### src/rtl/deal_sequencer_if.sv
// Handshake and status bundle between the deal sequencer and its environment.
interface deal_sequencer_if;
    logic       start;
    logic       hit;
    logic       stand;
    logic       card_req;
    logic       card_ready;
    logic [5:0] card_data;
    logic       hand_clr;
    logic       p_wen;
    logic       d_wen;
    logic [2:0] wraddr;
    logic [6:0] wdata;
    logic [2:0] p_count;
    logic [2:0] d_count;
    logic [5:0] p_total;
    logic [5:0] d_total;
    logic [1:0] result;
    logic       busy;
    logic       err;

    modport master (
        output start, hit, stand, card_ready, card_data,
        input  card_req, hand_clr, p_wen, d_wen, wraddr, wdata,
               p_count, d_count, p_total, d_total, result, busy, err
    );

    modport slave (
        input  start, hit, stand, card_ready, card_data,
        output card_req, hand_clr, p_wen, d_wen, wraddr, wdata,
               p_count, d_count, p_total, d_total, result, busy, err
    );
endinterface

### src/rtl/deal_sequencer.sv
// Blackjack round sequencer: deals, runs player/dealer turns, settles the round.
// All outputs are registered; a card accepted in cycle t is written in cycle t+1.
module deal_sequencer (
    input  logic               clk,
    input  logic               rst_n,
    deal_sequencer_if.slave    bus
);
    typedef enum logic [3:0] {
        S_IDLE    = 4'd0,  S_CLR     = 4'd1,  S_DEAL_P0 = 4'd2,  S_DEAL_D0 = 4'd3,
        S_DEAL_P1 = 4'd4,  S_DEAL_D1 = 4'd5,  S_P_TURN  = 4'd6,  S_P_DRAW  = 4'd7,
        S_D_TURN  = 4'd8,  S_D_DRAW  = 4'd9,  S_SETTLE  = 4'd10, S_DONE    = 4'd11
    } state_t;

    // Hard value of a card: ace counts 1, pips rank+1, faces 10.
    function automatic logic [3:0] card_value(input logic [5:0] idx);
        logic [5:0] rank;
        rank = idx % 6'd13;
        if (rank == 6'd0)      card_value = 4'd1;
        else if (rank <= 6'd9) card_value = rank[3:0] + 4'd1;
        else                   card_value = 4'd10;
    endfunction

    // Best total: promote one ace to 11 when that cannot bust the hand.
    function automatic logic [5:0] best_total(input logic [5:0] hard, input logic ace);
        if (ace && (hard <= 6'd11)) best_total = hard + 6'd10;
        else                        best_total = hard;
    endfunction

    state_t     state_r, next_state_s;
    logic       card_req_r, hand_clr_r, p_wen_r, d_wen_r, busy_r, err_r;
    logic [2:0] wraddr_r, p_count_r, d_count_r;
    logic [6:0] wdata_r;
    logic [5:0] p_hard_r, d_hard_r, p_total_r, d_total_r;
    logic       p_ace_r, d_ace_r;
    logic [1:0] result_r;

    logic       card_state_s, to_player_s, accept_s, bad_card_s, start_ok_s;
    logic [3:0] card_val_s;
    logic [5:0] new_hard_s, new_total_s;
    logic       new_ace_s;
    logic [2:0] tgt_count_s;
    logic [1:0] settle_result_s;

    // Card handshake decode and running-total update for the hand being dealt to.
    always_comb begin
        card_state_s = 1'b0;
        to_player_s  = 1'b0;
        case (state_r)
            S_DEAL_P0, S_DEAL_P1, S_P_DRAW: begin card_state_s = 1'b1; to_player_s = 1'b1; end
            S_DEAL_D0, S_DEAL_D1, S_D_DRAW: begin card_state_s = 1'b1; to_player_s = 1'b0; end
            default:                        begin card_state_s = 1'b0; to_player_s = 1'b0; end
        endcase
        accept_s    = card_state_s && card_req_r && bus.card_ready && (bus.card_data <= 6'd51);
        bad_card_s  = card_state_s && card_req_r && bus.card_ready && (bus.card_data >  6'd51);
        start_ok_s  = bus.start && ((state_r == S_IDLE) || (state_r == S_DONE));
        card_val_s  = card_value(bus.card_data);
        tgt_count_s = to_player_s ? p_count_r : d_count_r;
        new_hard_s  = (to_player_s ? p_hard_r : d_hard_r) + {2'b00, card_val_s};
        new_ace_s   = (to_player_s ? p_ace_r : d_ace_r) | (card_val_s == 4'd1);
        new_total_s = best_total(new_hard_s, new_ace_s);
    end

    // Round outcome from the final totals; player bust takes priority.
    always_comb begin
        settle_result_s = 2'b00;
        if (p_total_r > 6'd21)           settle_result_s = 2'b10;
        else if (d_total_r > 6'd21)      settle_result_s = 2'b01;
        else if (p_total_r > d_total_r)  settle_result_s = 2'b01;
        else if (p_total_r < d_total_r)  settle_result_s = 2'b10;
        else                             settle_result_s = 2'b11;
    end

    // Next-state logic of the round FSM.
    always_comb begin
        next_state_s = state_r;
        case (state_r)
            S_IDLE, S_DONE: next_state_s = start_ok_s ? S_CLR : state_r;
            S_CLR:          next_state_s = S_DEAL_P0;
            S_DEAL_P0:      next_state_s = accept_s ? S_DEAL_D0 : state_r;
            S_DEAL_D0:      next_state_s = accept_s ? S_DEAL_P1 : state_r;
            S_DEAL_P1:      next_state_s = accept_s ? S_DEAL_D1 : state_r;
            S_DEAL_D1:      next_state_s = accept_s ? S_P_TURN  : state_r;
            S_P_TURN: begin
                if (p_total_r > 6'd21)                              next_state_s = S_SETTLE;
                else if ((p_total_r == 6'd21) || (p_count_r == 3'd5)) next_state_s = S_D_TURN;
                else if (bus.stand)                                 next_state_s = S_D_TURN;
                else if (bus.hit)                                   next_state_s = S_P_DRAW;
                else                                                next_state_s = state_r;
            end
            S_P_DRAW:       next_state_s = accept_s ? S_P_TURN : state_r;
            S_D_TURN: begin
                if ((d_total_r < 6'd17) && (d_count_r < 3'd5)) next_state_s = S_D_DRAW;
                else                                           next_state_s = S_SETTLE;
            end
            S_D_DRAW:       next_state_s = accept_s ? S_D_TURN : state_r;
            S_SETTLE:       next_state_s = S_DONE;
            default:        next_state_s = S_IDLE;
        endcase
    end

    // State register and all registered outputs, hand bookkeeping included.
    always_ff @(posedge clk) begin
        if (!rst_n) begin
            state_r    <= S_IDLE;
            card_req_r <= 1'b0;  hand_clr_r <= 1'b0;  p_wen_r <= 1'b0;  d_wen_r <= 1'b0;
            busy_r     <= 1'b0;  err_r      <= 1'b0;
            wraddr_r   <= 3'd0;  wdata_r    <= 7'd0;
            p_count_r  <= 3'd0;  d_count_r  <= 3'd0;
            p_hard_r   <= 6'd0;  d_hard_r   <= 6'd0;  p_ace_r <= 1'b0;  d_ace_r <= 1'b0;
            p_total_r  <= 6'd0;  d_total_r  <= 6'd0;
            result_r   <= 2'b00;
        end else begin
            state_r    <= next_state_s;
            hand_clr_r <= start_ok_s;
            busy_r     <= (next_state_s != S_IDLE) && (next_state_s != S_DONE);
            card_req_r <= !accept_s && ((next_state_s == S_DEAL_P0) || (next_state_s == S_DEAL_D0) ||
                                        (next_state_s == S_DEAL_P1) || (next_state_s == S_DEAL_D1) ||
                                        (next_state_s == S_P_DRAW)  || (next_state_s == S_D_DRAW));
            p_wen_r    <= accept_s && to_player_s;
            d_wen_r    <= accept_s && !to_player_s;
            if (start_ok_s) begin
                p_count_r <= 3'd0;  d_count_r <= 3'd0;
                p_hard_r  <= 6'd0;  d_hard_r  <= 6'd0;  p_ace_r <= 1'b0;  d_ace_r <= 1'b0;
                p_total_r <= 6'd0;  d_total_r <= 6'd0;
                result_r  <= 2'b00;
                err_r     <= 1'b0;
            end else begin
                if (bad_card_s) err_r <= 1'b1;
                if (state_r == S_SETTLE) result_r <= settle_result_s;
                if (accept_s) begin
                    wraddr_r <= tgt_count_s;
                    wdata_r  <= {1'b0, bus.card_data};
                    if (to_player_s) begin
                        p_count_r <= p_count_r + 3'd1;
                        p_hard_r  <= new_hard_s;
                        p_ace_r   <= new_ace_s;
                        p_total_r <= new_total_s;
                    end else begin
                        d_count_r <= d_count_r + 3'd1;
                        d_hard_r  <= new_hard_s;
                        d_ace_r   <= new_ace_s;
                        d_total_r <= new_total_s;
                    end
                end
            end
        end
    end

    assign bus.card_req = card_req_r;
    assign bus.hand_clr = hand_clr_r;
    assign bus.p_wen    = p_wen_r;
    assign bus.d_wen    = d_wen_r;
    assign bus.wraddr   = wraddr_r;
    assign bus.wdata    = wdata_r;
    assign bus.p_count  = p_count_r;
    assign bus.d_count  = d_count_r;
    assign bus.p_total  = p_total_r;
    assign bus.d_total  = d_total_r;
    assign bus.result   = result_r;
    assign bus.busy     = busy_r;
    assign bus.err      = err_r;
endmodule

### src/flat_wrapper.sv
// flat-port wrapper written by rule: the top's interface ports become plain ports
module deal_sequencer_flat 
  (clk, rst_n, bus_start, bus_hit, bus_stand, bus_card_ready, bus_card_data, bus_card_req, bus_hand_clr, bus_p_wen, bus_d_wen, bus_wraddr, bus_wdata, bus_p_count, bus_d_count, bus_p_total, bus_d_total, bus_result, bus_busy, bus_err);
  deal_sequencer_if bus_i ();
  input  logic clk;
  input  logic rst_n;
  input wire logic [$bits(bus_i.start)-1:0] bus_start;
  input wire logic [$bits(bus_i.hit)-1:0] bus_hit;
  input wire logic [$bits(bus_i.stand)-1:0] bus_stand;
  input wire logic [$bits(bus_i.card_ready)-1:0] bus_card_ready;
  input wire logic [$bits(bus_i.card_data)-1:0] bus_card_data;
  output wire logic [$bits(bus_i.card_req)-1:0] bus_card_req;
  output wire logic [$bits(bus_i.hand_clr)-1:0] bus_hand_clr;
  output wire logic [$bits(bus_i.p_wen)-1:0] bus_p_wen;
  output wire logic [$bits(bus_i.d_wen)-1:0] bus_d_wen;
  output wire logic [$bits(bus_i.wraddr)-1:0] bus_wraddr;
  output wire logic [$bits(bus_i.wdata)-1:0] bus_wdata;
  output wire logic [$bits(bus_i.p_count)-1:0] bus_p_count;
  output wire logic [$bits(bus_i.d_count)-1:0] bus_d_count;
  output wire logic [$bits(bus_i.p_total)-1:0] bus_p_total;
  output wire logic [$bits(bus_i.d_total)-1:0] bus_d_total;
  output wire logic [$bits(bus_i.result)-1:0] bus_result;
  output wire logic [$bits(bus_i.busy)-1:0] bus_busy;
  output wire logic [$bits(bus_i.err)-1:0] bus_err;
  assign bus_i.start = bus_start;
  assign bus_i.hit = bus_hit;
  assign bus_i.stand = bus_stand;
  assign bus_i.card_ready = bus_card_ready;
  assign bus_i.card_data = bus_card_data;
  assign bus_card_req = bus_i.card_req;
  assign bus_hand_clr = bus_i.hand_clr;
  assign bus_p_wen = bus_i.p_wen;
  assign bus_d_wen = bus_i.d_wen;
  assign bus_wraddr = bus_i.wraddr;
  assign bus_wdata = bus_i.wdata;
  assign bus_p_count = bus_i.p_count;
  assign bus_d_count = bus_i.d_count;
  assign bus_p_total = bus_i.p_total;
  assign bus_d_total = bus_i.d_total;
  assign bus_result = bus_i.result;
  assign bus_busy = bus_i.busy;
  assign bus_err = bus_i.err;
  deal_sequencer u_core (.clk(clk), .rst_n(rst_n), .bus(bus_i));
endmodule
### config.mk
export PLATFORM = asap7
export DESIGN_NAME = deal_sequencer_flat
export DESIGN_NICKNAME = d
export VERILOG_FILES = /design/src/rtl/deal_sequencer_if.sv /design/src/rtl/deal_sequencer.sv /design/src/flat_wrapper.sv
export SDC_FILE = /design/constraint.sdc
export NUM_CORES = 1
export LEC_CHECK = 0
export BUFFER_PORTS_ARGS = -buffer_cell BUFx2_ASAP7_75t_R
export CORE_MARGIN = 1
export CORE_UTILIZATION = 35
export CORNER = TC
export DETAILED_ROUTE_END_ITERATION = 8
export HOLD_SLACK_MARGIN = 3.0
export SYNTH_ARGS = -nofsm -noshare
export SYNTH_HDL_FRONTEND = slang
export SYNTH_SLANG_ARGS = --single-unit
### constraint.sdc
# times in ps, capacitances in fF
create_clock -name clk -period 674 [get_ports clk]
set_input_delay 0 -clock clk [delete_from_list [all_inputs] [get_ports clk]]
set_output_delay 0 -clock clk [all_outputs]
set_load 10 [all_outputs]
Word level (Yosys, flattened, before mapping)
Index checks and enable logic that the tools add are counted.
Widths: inputs -> output; s select.

storage, ports and cells
  input bits = 12
  register bits = 53
  word-level logic and storage cells = 114
  output and inout bits = 36

cells by class
  divide/modulo/power cells = 1
  reduce and logical (&&, ||, !) cells = 31
  equality and inequality tests = 21
  bitwise logic cells = 4
  muxes and demuxes = 24
  magnitude comparators = 10
  $add $sub $neg = 5

operators with widths
  kind                 count
  $mux 4               12
  $pmux 4 s10          1
  $eq 4x3->1 const B   7
  $eq 4x4->1 const B   5
  $eq 4x2->1 const B   4
  $gt 6x5->1 const B   2
  $le 6x4->1 const B   2
  $mux 6               2
  $logic_and 1x1->1    11
  $eq 4x1->1 const B   2
  $mux 2               4
  $logic_or 1x1->1     7
  $add 3x1->3 const B  2
  $add 6x4->6          1
  $add 6x4->6 const B  1
  $eq 6x5->1 const B   1
  $gt 6x6->1           1
  $gt 6x6->1 const B   1
  $le 6x6->1 const B   1
  $logic_not 6->1      1
  $lt 6x5->1 const B   1
  $lt 6x6->1           1
  $mod 6x4->6 const B  1
  $reduce_and 2->1     3
  14 further kinds     22

Logic depth before layout (Yosys ltp)
Gate-level depths: netlist of run 1.

  depth after elaboration = 15
  mapped depth = 15

Worst setup path after synthesis of run 1
Ideal clock, no wire load.

  kind = register to register
  from = reg u_core.state_r[2]
  to = reg u_core.d_total_r[3], in the netlist u_core.bus.d_total[3]
  period minus slack after synthesis = 450.3 ps
  buffers on the path = 2
  library setup time = 6.8 ps
  cell stages (with the launch flop) = 16
  setup slack = 223.7 ps
  arrival time = 443.5 ps
  path through = DFFHQNx1 > BUFx6f > INVx3 > BUFx6f > AO21x1 > AO33x2 > AO21x1 > AND2x2 > FAx1 > INVx1 > MAJx2 > OA21x2 > OR3x1 > AO221x2 > OR3x1 > OA211x2

between the ends
  cells in the longest elaborated chain, start to end = 8
  elaborated cells between the ends (all ways) = 28
  classes of those cells = add/sub (2); order compare (1); eq/ne (7); mux (5); bitwise (2); reduce/logical (11)

RTL lines
  element                                   line                   text
  start, declared                           deal_sequencer.sv:29   state_t state_r, next_state_s;
  start signal, assigned                    deal_sequencer.sv:113  state_r <= next_state_s;
  $eq 4x2->1 or $eq 4x3->1 (tied branches)  deal_sequencer.sv:48   case (state_r)
  $reduce_or 3->1                           deal_sequencer.sv:48
  $mux 1                                    deal_sequencer.sv:48
  $mux 6                                    deal_sequencer.sv:58   new_hard_s = (to_player_s ? p_hard_r : d_hard_r) + {2'b00, card_val_s};
  $add 6x4->6                               deal_sequencer.sv:58
  $le 6x4->1                                deal_sequencer.sv:25   if (ace && (hard <= 6'd11)) best_total = hard + 6'd10;
  $logic_and 1x1->1                         deal_sequencer.sv:25
  $mux 6                                    deal_sequencer.sv:25
  end signal, assigned                      deal_sequencer.sv:142  d_total_r <= new_total_s;
  end, declared                             deal_sequencer.sv:33   logic [5:0] p_hard_r, d_hard_r, p_total_r, d_total_r;

Several ways; a longest one is shown, not always the timed one.
A chain may end at the register's enable or synchronous reset.

Worst setup path in the final report of run 1
  from = reg u_core.state_r[1]
  to = reg u_core.d_total_r[3], in the netlist u_core.bus.d_total[3]

Same word-level chain as after synthesis.

==> reports/results.tsv, run 1 <==
metric	value	unit
FF-to-FF path depth	12	
Syn Area/Cell	0.119	sq um
reg2reg setup slack	137	ps
net switching power	71.4	uW
area share of fa/ha/maj cells after synthesis	0.00614	
type of origin of the critical path	register	
Most Crowded Layer GR	M2	
diode count	0	
clock-pin slew on the worst setup and hold paths	30	ps
starting density of the core	0.362	
share of Yosys cell area claimed by the top area cell type	0.262	
nets@finish	502	
IO buf count	46	
Finish-stage setup viols	0	
maxcap violations	0	
share of layout cells above drive strength 1	0.402	
design area	59.0	sq um
largest net degree at the start of global routing	30	
worst-path fanout max	18	
wirelength, routed	1.16	mm
Critical R2R Capture	u_core.bus.d_total[3]	
Clock Power Share	0.240	
Total GRT Usage	0.0665	
leading cell type in the layout, fill and taps excluded	BUFx2	
synthesized cell area	54.6	sq um
Reg area	14.3	sq um
Clk Latency, worst-skew pair	61	ps
CTS max path bufs	2	
die height	14.5	um
Root Buffer Master	BUFx4	
fraction of registers with async set/reset	0	
full die area	210	sq um
Synth Register Bits	49	
Final Max Tran Viols	0	
post-synth cell types	51	
die width	14.5	um
register area share after synthesis	0.262	
grt M2 use	0.149	
cts bufs inserted	5	
Tcrit/Tclk final	0.797	
leakage	55.7	nW
Flop pwr share	0.457	
Final TNS setup	0	ps
Compound-Gate Fraction of Synth Area	0.286	
vias in the first global route	3744	
Core Area	151	sq um
Crit-path slowest cell	DFFHQNx1	
simple-gate share of the synthesized area	0.282	
xor/xnor share of the synthesized area	0.0502	
Util after Layout	0.391	
Worst VDD drop	0.00100	V
Avg WL per Cell	2.01	um
post-layout min period	537	ps
I/O Pins	48	
H-tree level count	2	
# clock sinks	49	
M3 GRT Util	0.138	
Fill cells	772	
Setup crit end kind	register	
Pwr Density	3410	nW/um^2
worst min path class	in2reg	
most common flop cell mapped by yosys	DFFHQNx1	
most frequent cells in the layout	BUFx2 (57), INVx1 (55), DFFHQNx1 (49)	
Synth area leader	DFFHQNx1	
clk_skew	5.66	ps
critical path depth	12	
Final Hold Vio Count	0	
Synth Warn #	1	
Buf/Inv on CP	2	
Critical Path Sink	u_core.bus.d_total[3]	
drt first pass iters	4	
Top Family by Delay on Critical Path	compound AO/OA/AOI/OAI gates	
main combinational cell family by area after synthesis	compound AO/OA/AOI/OAI gates	
Post-DRT Antenna Nets	0	
worst hold slack	7.92	ps
reg-to-reg critical path startpoint	u_core.state_r[1]	
Via density	7.19	
ranking of synthesized cells by area	DFFHQNx1 (26%), NAND2x1 (7.0%), OA211x2 (6.4%)	
syn_nets	471	
PostCTS Resize Cnt	0	
Area growth syn-to-layout	8.03	%
Initial DRC Count	130	
GR Util M4	0.0126	
row count	45	
CP cell instances	INVx1, AO33x2, AO21x1, AND2x2, FAx1, INVx1, MAJx2, OA21x2, OR3x1, AO221x2, OR3x1, OA211x2	
Multi-input gate area	34.1	sq um
Slew headroom	0.514	
Vias	4170	
TritonCTS clock tree	built	
first-pass GRT wire length	1.84	mm
GP Congestion	0.535	
Post-DP Area	57.2	sq um
DRC errors left	0	
switching part of the total	0.355	
Overflow after GRT	0	
Slew @ Worst Pin	156	ps
CP Data Required Time	730	ps
WP data arrival	593	ps
outcome	complete, no violations	
Critical Setup Path Class	reg2reg	
Logic pwr share	0.302	
Setup crit start	u_core.state_r[1]	
Syn Inst Count	458	
RSZ-0062 raised after global routing	no	
internal power	130	uW
post-DP HPWL	861	um
CP peak stage delay	122	ps
post-CTS repair timing setup buffer count	0	
maximum clock rate	1860	MHz
[repair_timing]
| item | CTS | global route |
|---|---|---|
| endpoints found under the setup margin | 0 | 0 |
| endpoints found under the hold margin | 18 | 0 |
| hold buffers | 11 | 0 |
[worst reg2reg max path: stages (launching register included)]
cell and delay, ps:
DFFHQNx1 122, INVx1 58, AO33x2 53, AO21x1 28, AND2x2 28, FAx1 30, INVx1 14, MAJx2 29
OA21x2 26, OR3x1 34, AO221x2 44, OR3x1 32, OA211x2 36
[synth_stat cells (9+ instances only)]
library cell and instances:
INVx1 55, DFFHQNx1 49, NAND2x1 44, AND2x2 31
OA211x2 30, OR3x1 29, AO21x1 26, OA21x2 21
AND3x1 20, BUFx2 19, NOR2x1 14, OR2x2 10
AND4x1 9, XNOR2x2 9
[flip-flops by register name, summed over array words and instances (netlist names)]
register,count
u_core.bus.d_count,3
u_core.bus.p_count,3
u_core.bus.wdata,6
u_core.bus.wraddr,3
u_core.bus.p_total,6
u_core.bus.err,1
u_core.bus.busy,1
u_core.bus.p_wen,1
u_core.bus.result,2
u_core.bus.card_req,1
u_core.bus.hand_clr,1
u_core.state_r,4
u_core.p_ace_r,1
u_core.d_ace_r,1
u_core.p_hard_r,4
u_core.bus.d_total,6
u_core.d_hard_r,4
u_core.bus.d_wen,1
[through the flow]
step | instances | setup slack (ps) | power, mW
after detailed placement | 561 | 149 | 0.156
final | 580 | 137 | 0.201
after global routing | 580 | 125 | 0.207
after floorplan | 458 | 224 | 0.151
after global placement | 561 | 158 | 0.155
after CTS | 580 | 144 | 0.202
[how the worst min path moves through the flow]
stage | slack [ps] | endpoint | cells past startpoint | start
after global placement | 47 | u_core.bus.card_req | 2 | rst_n
after global routing | 8 | u_core.bus.wdata[3] | 3 | bus_card_data[3]
after detailed placement | 47 | u_core.bus.card_req | 2 | rst_n
final | 8 | u_core.state_r[3] | 5 | bus_start
after floorplan | 12 | u_core.bus.hand_clr | 2 | rst_n
after CTS | 6 | u_core.bus.wdata[3] | 3 | bus_card_data[3]
[power by group through the flow]
stage / logic (mW) / clock network, mW / registers, mW
after floorplan: 0.0576 / 0 / 0.0934
after global placement: 0.0596 / 0 / 0.0959
after detailed placement: 0.0598 / 0 / 0.0960
after CTS: 0.0610 / 0.0490 / 0.0921
after global routing: 0.0638 / 0.0512 / 0.0923
final: 0.0609 / 0.0484 / 0.0922
[area by class of cell]
| type | instances | area share |
|---|---|---|
| multi-input cells | 316 | 0.579 |
| flip-flops and latches | 49 | 0.242 |
| repair buffers | 57 | 0.0704 |
| inverters | 59 | 0.0464 |
| well taps | 90 | 0.0445 |
| clock buffers | 5 | 0.00865 |
| clock inverters | 3 | 0.00865 |
| tie cells | 1 | 0.000741 |
[per-layer routing]
metal,up-vias,wire (um)
M4,45,64
M1,1653,-
M6,0,0
M7,-,0
M3,206,593
M5,0,41
M2,2266,464
[kinds of logic after synthesis]
| kind of cell | after synthesis |
|---|---|
| AO/OA/AOI/OAI | 128 |
| XOR/XNOR | 17 |
| adder cells (fa/ha/maj) | 2 |
| buffers and inverters | 92 |
| flip-flops | 49 |
| other | 1 |
| AND/OR/NAND/NOR | 169 |
(Power assumes the default switching activity.)
==> run 2: changes to the inputs <==
==> constraint.sdc (replaced) <==
# times in ps, capacitances in fF
create_clock -name clk -period 530 [get_ports clk]
set_input_delay 0 -clock clk [delete_from_list [all_inputs] [get_ports clk]]
set_output_delay 0 -clock clk [all_outputs]
set_load 10 [all_outputs]
==> reports/results.tsv, run 2 (synthesis results as in run 1) <==
metric	value	unit
Initial DRC Count	111	
RSZ-0062 raised after global routing	no	
largest net degree at the start of global routing	30	
Root Buffer Master	BUFx4	
Overflow after GRT	0	
drt first pass iters	4	
DRC errors left	0	
vias in the first global route	3827	
share of layout cells above drive strength 1	0.412	
Avg WL per Cell	1.98	um
Finish-stage setup viols	0	
Setup crit end kind	register	
Vias	4204	
Power Total	256	uW
I/O Pins	48	
Final TNS setup	0	ps
Worst VDD drop	0.00116	V
full die area	210	sq um
maximum clock rate	2070	MHz
cts bufs inserted	5	
CP Data Required Time	587	ps
H-tree level count	2	
nets@finish	510	
GP Congestion	0.533	
Core Area	151	sq um
type of origin of the critical path	register	
CP cell instances	INVx3, AO21x1, AO33x2, AO21x1, AND2x2, FAx1, INVx1, MAJx2, OA21x2, OR3x1, AO221x2, OR3x1, OA211x2	
Final Max Tran Viols	0	
Critical Setup Path Class	reg2reg	
starting density of the core	0.362	
row count	45	
outcome	complete, no violations	
post-DP HPWL	871	um
post-layout min period	484	ps
Crit-path slowest cell	DFFHQNx1	
diode count	0	
CP peak stage delay	88	ps
grt M2 use	0.154	
Area growth syn-to-layout	8.86	%
Most Crowded Layer GR	M2	
die height	14.5	um
most frequent cells in the layout	BUFx2 (57), INVx1 (55), DFFHQNx1 (49)	
Reg area	14.3	sq um
Final Hold Vio Count	0	
clock-pin slew on the worst setup and hold paths	30	ps
clk_skew	3.77	ps
GR Util M4	0.0111	
wirelength, routed	1.16	mm
Fill cells	787	
CTS max path bufs	2	
maxcap violations	0	
leading cell type in the layout, fill and taps excluded	BUFx2	
WP data arrival	541	ps
TritonCTS clock tree	built	
Slew headroom	0.570	
worst min path class	in2reg	
IO buf count	46	
# clock sinks	49	
die width	14.5	um
Tcrit/Tclk final	0.913	
Total GRT Usage	0.0675	
Via density	7.15	
worst-path fanout max	9	
Pwr Density	4300	nW/um^2
Multi-input gate area	34.1	sq um
Clk Latency, worst-skew pair	60	ps
Post-DRT Antenna Nets	0	
first-pass GRT wire length	1.86	mm
Slew @ Worst Pin	137	ps
M3 GRT Util	0.142	
leakage	57.0	nW
PostCTS Resize Cnt	0	
## run 2: routing by layer
layer / routed length (um) / up-vias
M5: 28 / 0
M1: - / 1668
M2: 451 / 2292
M3: 606 / 205
M7: 0 / -
M4: 77 / 39
M6: 0 / 0
## run 2: report_power, final
part,internal [mW],switching (mW),leakage (nW)
registers,0.113,0.00245,10.8
logic,0.0331,0.0484,45.3
clock network,0.0202,0.0389,0.904
## run 2: area by class of cell
| type | instances | share of cell area |
|---|---|---|
| Multi-Input combinational cell | 316 | 0.574 |
| Clock inverter | 3 | 0.00441 |
| Sequential cell | 49 | 0.240 |
| Inverter | 59 | 0.0461 |
| Timing Repair Buffer | 65 | 0.0816 |
| Tie cell | 1 | 0.000735 |
| Clock buffer | 5 | 0.00858 |
| Tap cell | 90 | 0.0441 |
## run 2: worst max-delay path, delay by kind of cell (launching register included)
kind	cells	cell delay [ps]
compound gates	6	199
simple gates	3	92
flops	1	88
fa+ha+maj	2	58
buf+inv	2	42
## run 2: path summary, 6_finish.rpt
kind | startpoint | endpoint | slack, ps | cells after the start
min reg2reg | u_core.bus.wdata[5] | u_core.bus.wdata[5] | 58 | 1
min | bus_start | u_core.bus.hand_clr | 8 | 5
max | u_core.state_r[2] | u_core.bus.d_total[3] | 46 | 13
max reg2reg | u_core.state_r[2] | u_core.bus.d_total[3] | 46 | 13
## run 2: what timing repair did
item,4_1_cts,5_1_grt
endpoints found under the hold margin,15,0
setup buffers,0,0
hold buffers,11,0
## run 2: metrics by stage
step / worst slack [ps] / area, sq um / util / std cells / hold slack [ps]
after floorplan: 79.7 / 54.6 / - / 458 / 12.4
after detailed placement: 51.7 / 57.9 / 0.384 / 569 / 48.8
after global routing: 34.5 / 59.5 / 0.394 / 588 / 7.41
after CTS: 48.7 / 59.5 / 0.394 / 588 / 7.03
after global placement: 57.3 / 57.9 / 0.384 / 569 / 49.1
final: 46.3 / 59.5 / 0.394 / 588 / 8.14
==> run 3: changes to the inputs <==
--- a/config.mk
+++ b/config.mk
@@ -7,10 +7,11 @@
 export LEC_CHECK = 0
 export BUFFER_PORTS_ARGS = -buffer_cell BUFx2_ASAP7_75t_R
 export CORE_MARGIN = 1
-export CORE_UTILIZATION = 35
+export CORE_UTILIZATION = 50
 export CORNER = TC
 export DETAILED_ROUTE_END_ITERATION = 8
 export HOLD_SLACK_MARGIN = 3.0
+export PLACE_DENSITY = 0.71
 export SYNTH_ARGS = -nofsm -noshare
 export SYNTH_HDL_FRONTEND = slang
 export SYNTH_SLANG_ARGS = --single-unit
==> reports/results.tsv, run 3 (synthesis results as in run 1) <==
metric	value	unit
WP data arrival	538	ps
Fill cells	599	
Slew headroom	0.588	
TritonCTS clock tree	built	
cts bufs inserted	5	
I/O Pins	48	
CTS max path bufs	2	
Finish-stage setup viols	0	
RSZ-0062 raised after global routing	no	
CP Data Required Time	580	ps
post-layout min period	488	ps
worst-path fanout max	11	
Tcrit/Tclk final	0.920	
post-DP HPWL	821	um
design area	59.5	sq um
full die area	155	sq um
Setup crit start	u_core.state_r[1]	
most frequent cells in the layout	BUFx2 (66), INVx1 (55), DFFHQNx1 (49)	
internal power	166	uW
type of origin of the critical path	register	
Final TNS setup	0	ps
leading cell type in the layout, fill and taps excluded	BUFx2	
GP Congestion	0.569	
share of layout cells above drive strength 1	0.415	
Final Max Tran Viols	0	
outcome	complete, no violations	
DRC errors left	0	
IO buf count	46	
post-CTS repair timing setup buffer count	0	
worst min path class	in2reg	
Critical Setup Path Class	reg2reg	
wirelength, routed	1.12	mm
DRT M2 WL	440	um
Via density	7.40	
placed cell count	554	
leakage	57.1	nW
net switching power	89.4	uW
first-pass GRT wire length	1.81	mm
starting density of the core	0.511	
Top Family by Delay on Critical Path	compound AO/OA/AOI/OAI gates	
Total GRT Usage	0.0892	
Buf/Inv on CP	1	
DR top layer	M5	
diode count	0	
DR WL M3	554	um
Setup crit end kind	register	
switching part of the total	0.350	
Initial DRC Count	81	
Flop pwr share	0.450	
maximum clock rate	2050	MHz
HP Start	bus_card_data[0]	
maxcap violations	0	
Root Buffer Master	BUFx2	
Post-DP Area	57.4	sq um
Post-DRT Antenna Nets	0	
H-tree level count	2	
die width	12.5	um
Non-Filler Instances	577	
Core Area	107	sq um
Avg WL per Cell	1.94	um
row count	38	
reg-to-reg critical path startpoint	u_core.state_r[1]	
reg2reg setup slack	42	ps
vias in the first global route	3831	
clock-pin slew on the worst setup and hold paths	50	ps
Pwr Density	4290	nW/um^2
Clock Power Share	0.229	
Final Hold Vio Count	0	
CP peak stage delay	95	ps
M4 wire length	81	um
die height	12.5	um
Slew @ Worst Pin	132	ps
worst hold slack	6.01	ps
Area growth syn-to-layout	8.83	%
Worst VDD drop	0.00230	V
Logic pwr share	0.320	
Overflow after GRT	0	
largest net degree at the start of global routing	30	
nets@finish	513	
CP cell instances	NAND2x1, OA211x2, OAI21x1, AO21x1, AND2x2, FAx1, INVx1, MAJx2, OA21x2, OR3x1, AOI221x1, AND3x1, OA31x2	
# clock sinks	49	
drt first pass iters	4	
Clk Latency, worst-skew pair	61	ps
Vias	4268	
Crit-path slowest cell	DFFHQNx1	
clk_skew	7.12	ps
-- run 3: cell count changes in the layout (fill, tap and decap cells not counted), sizes merged --
cell     previous run  this run
CKINVDC             0         1
BUF                70        74
INV                62        60
-- run 3: power by group through the flow --
stage / combinational, mW / sequential (mW) / clock [mW]
2_1_floorplan: 0.0732 / 0.119 / 0
3_3_place_gp: 0.0790 / 0.120 / 0
5_1_grt: 0.0850 / 0.115 / 0.0616
4_1_cts: 0.0813 / 0.115 / 0.0587
6_report: 0.0817 / 0.115 / 0.0586
3_5_place_dp: 0.0794 / 0.120 / 0
-- run 3: layout make-up --
type,instances,area (sq um),share of cell area
clock inverter,2,0.394,0.00662
clock buffer,6,0.569,0.00956
inverter,59,2.74,0.0461
sequential,49,14.3,0.240
tie,1,0.0437,0.000736
timing repair buffer,68,5.06,0.0851
tap,76,2.22,0.0373
multi-input combinational,316,34.1,0.574
-- run 3: path summary, 6_finish.rpt --
| kind | cells after the start | to |
|---|---|---|
| max | 13 | u_core.bus.p_total[2] |
| min | 3 | u_core.bus.wdata[0] |
| max reg2reg | 13 | u_core.bus.p_total[2] |
| min reg2reg | 1 | u_core.bus.wdata[4] |
-- run 3: tightest hold or removal path: cells and delay by family --
family	cells	cell delay [ps]
AOI/OAI and AO/OA	1	38
buffers and inverters	2	48
-- run 3: stage by stage --
step                      power (mW)  setup WS, ps  utilization
final                          0.255          42.2        0.556
after global routing           0.262          23.7        0.556
after CTS                      0.255          45.4        0.555
after detailed placement       0.200          51.1        0.537
after global placement         0.199          61.4        0.537
after floorplan                0.192          79.7            -
-- run 3: metal layers --
| layer | up-vias | GRT usage |
|---|---|---|
| M7 | - | 0 |
| M6 | 0 | 0 |
| M5 | 0 | 0.0259 |
| M4 | 43 | 0.0166 |
| M3 | 224 | 0.184 |
| M2 | 2327 | 0.206 |
| M1 | 1674 | - |
-- run 3: timing repair --
action                    in CTS  in global routing
gates resized for setup        0                  0
hold endpoints to repair      19                  1
hold buffers                  14                  1
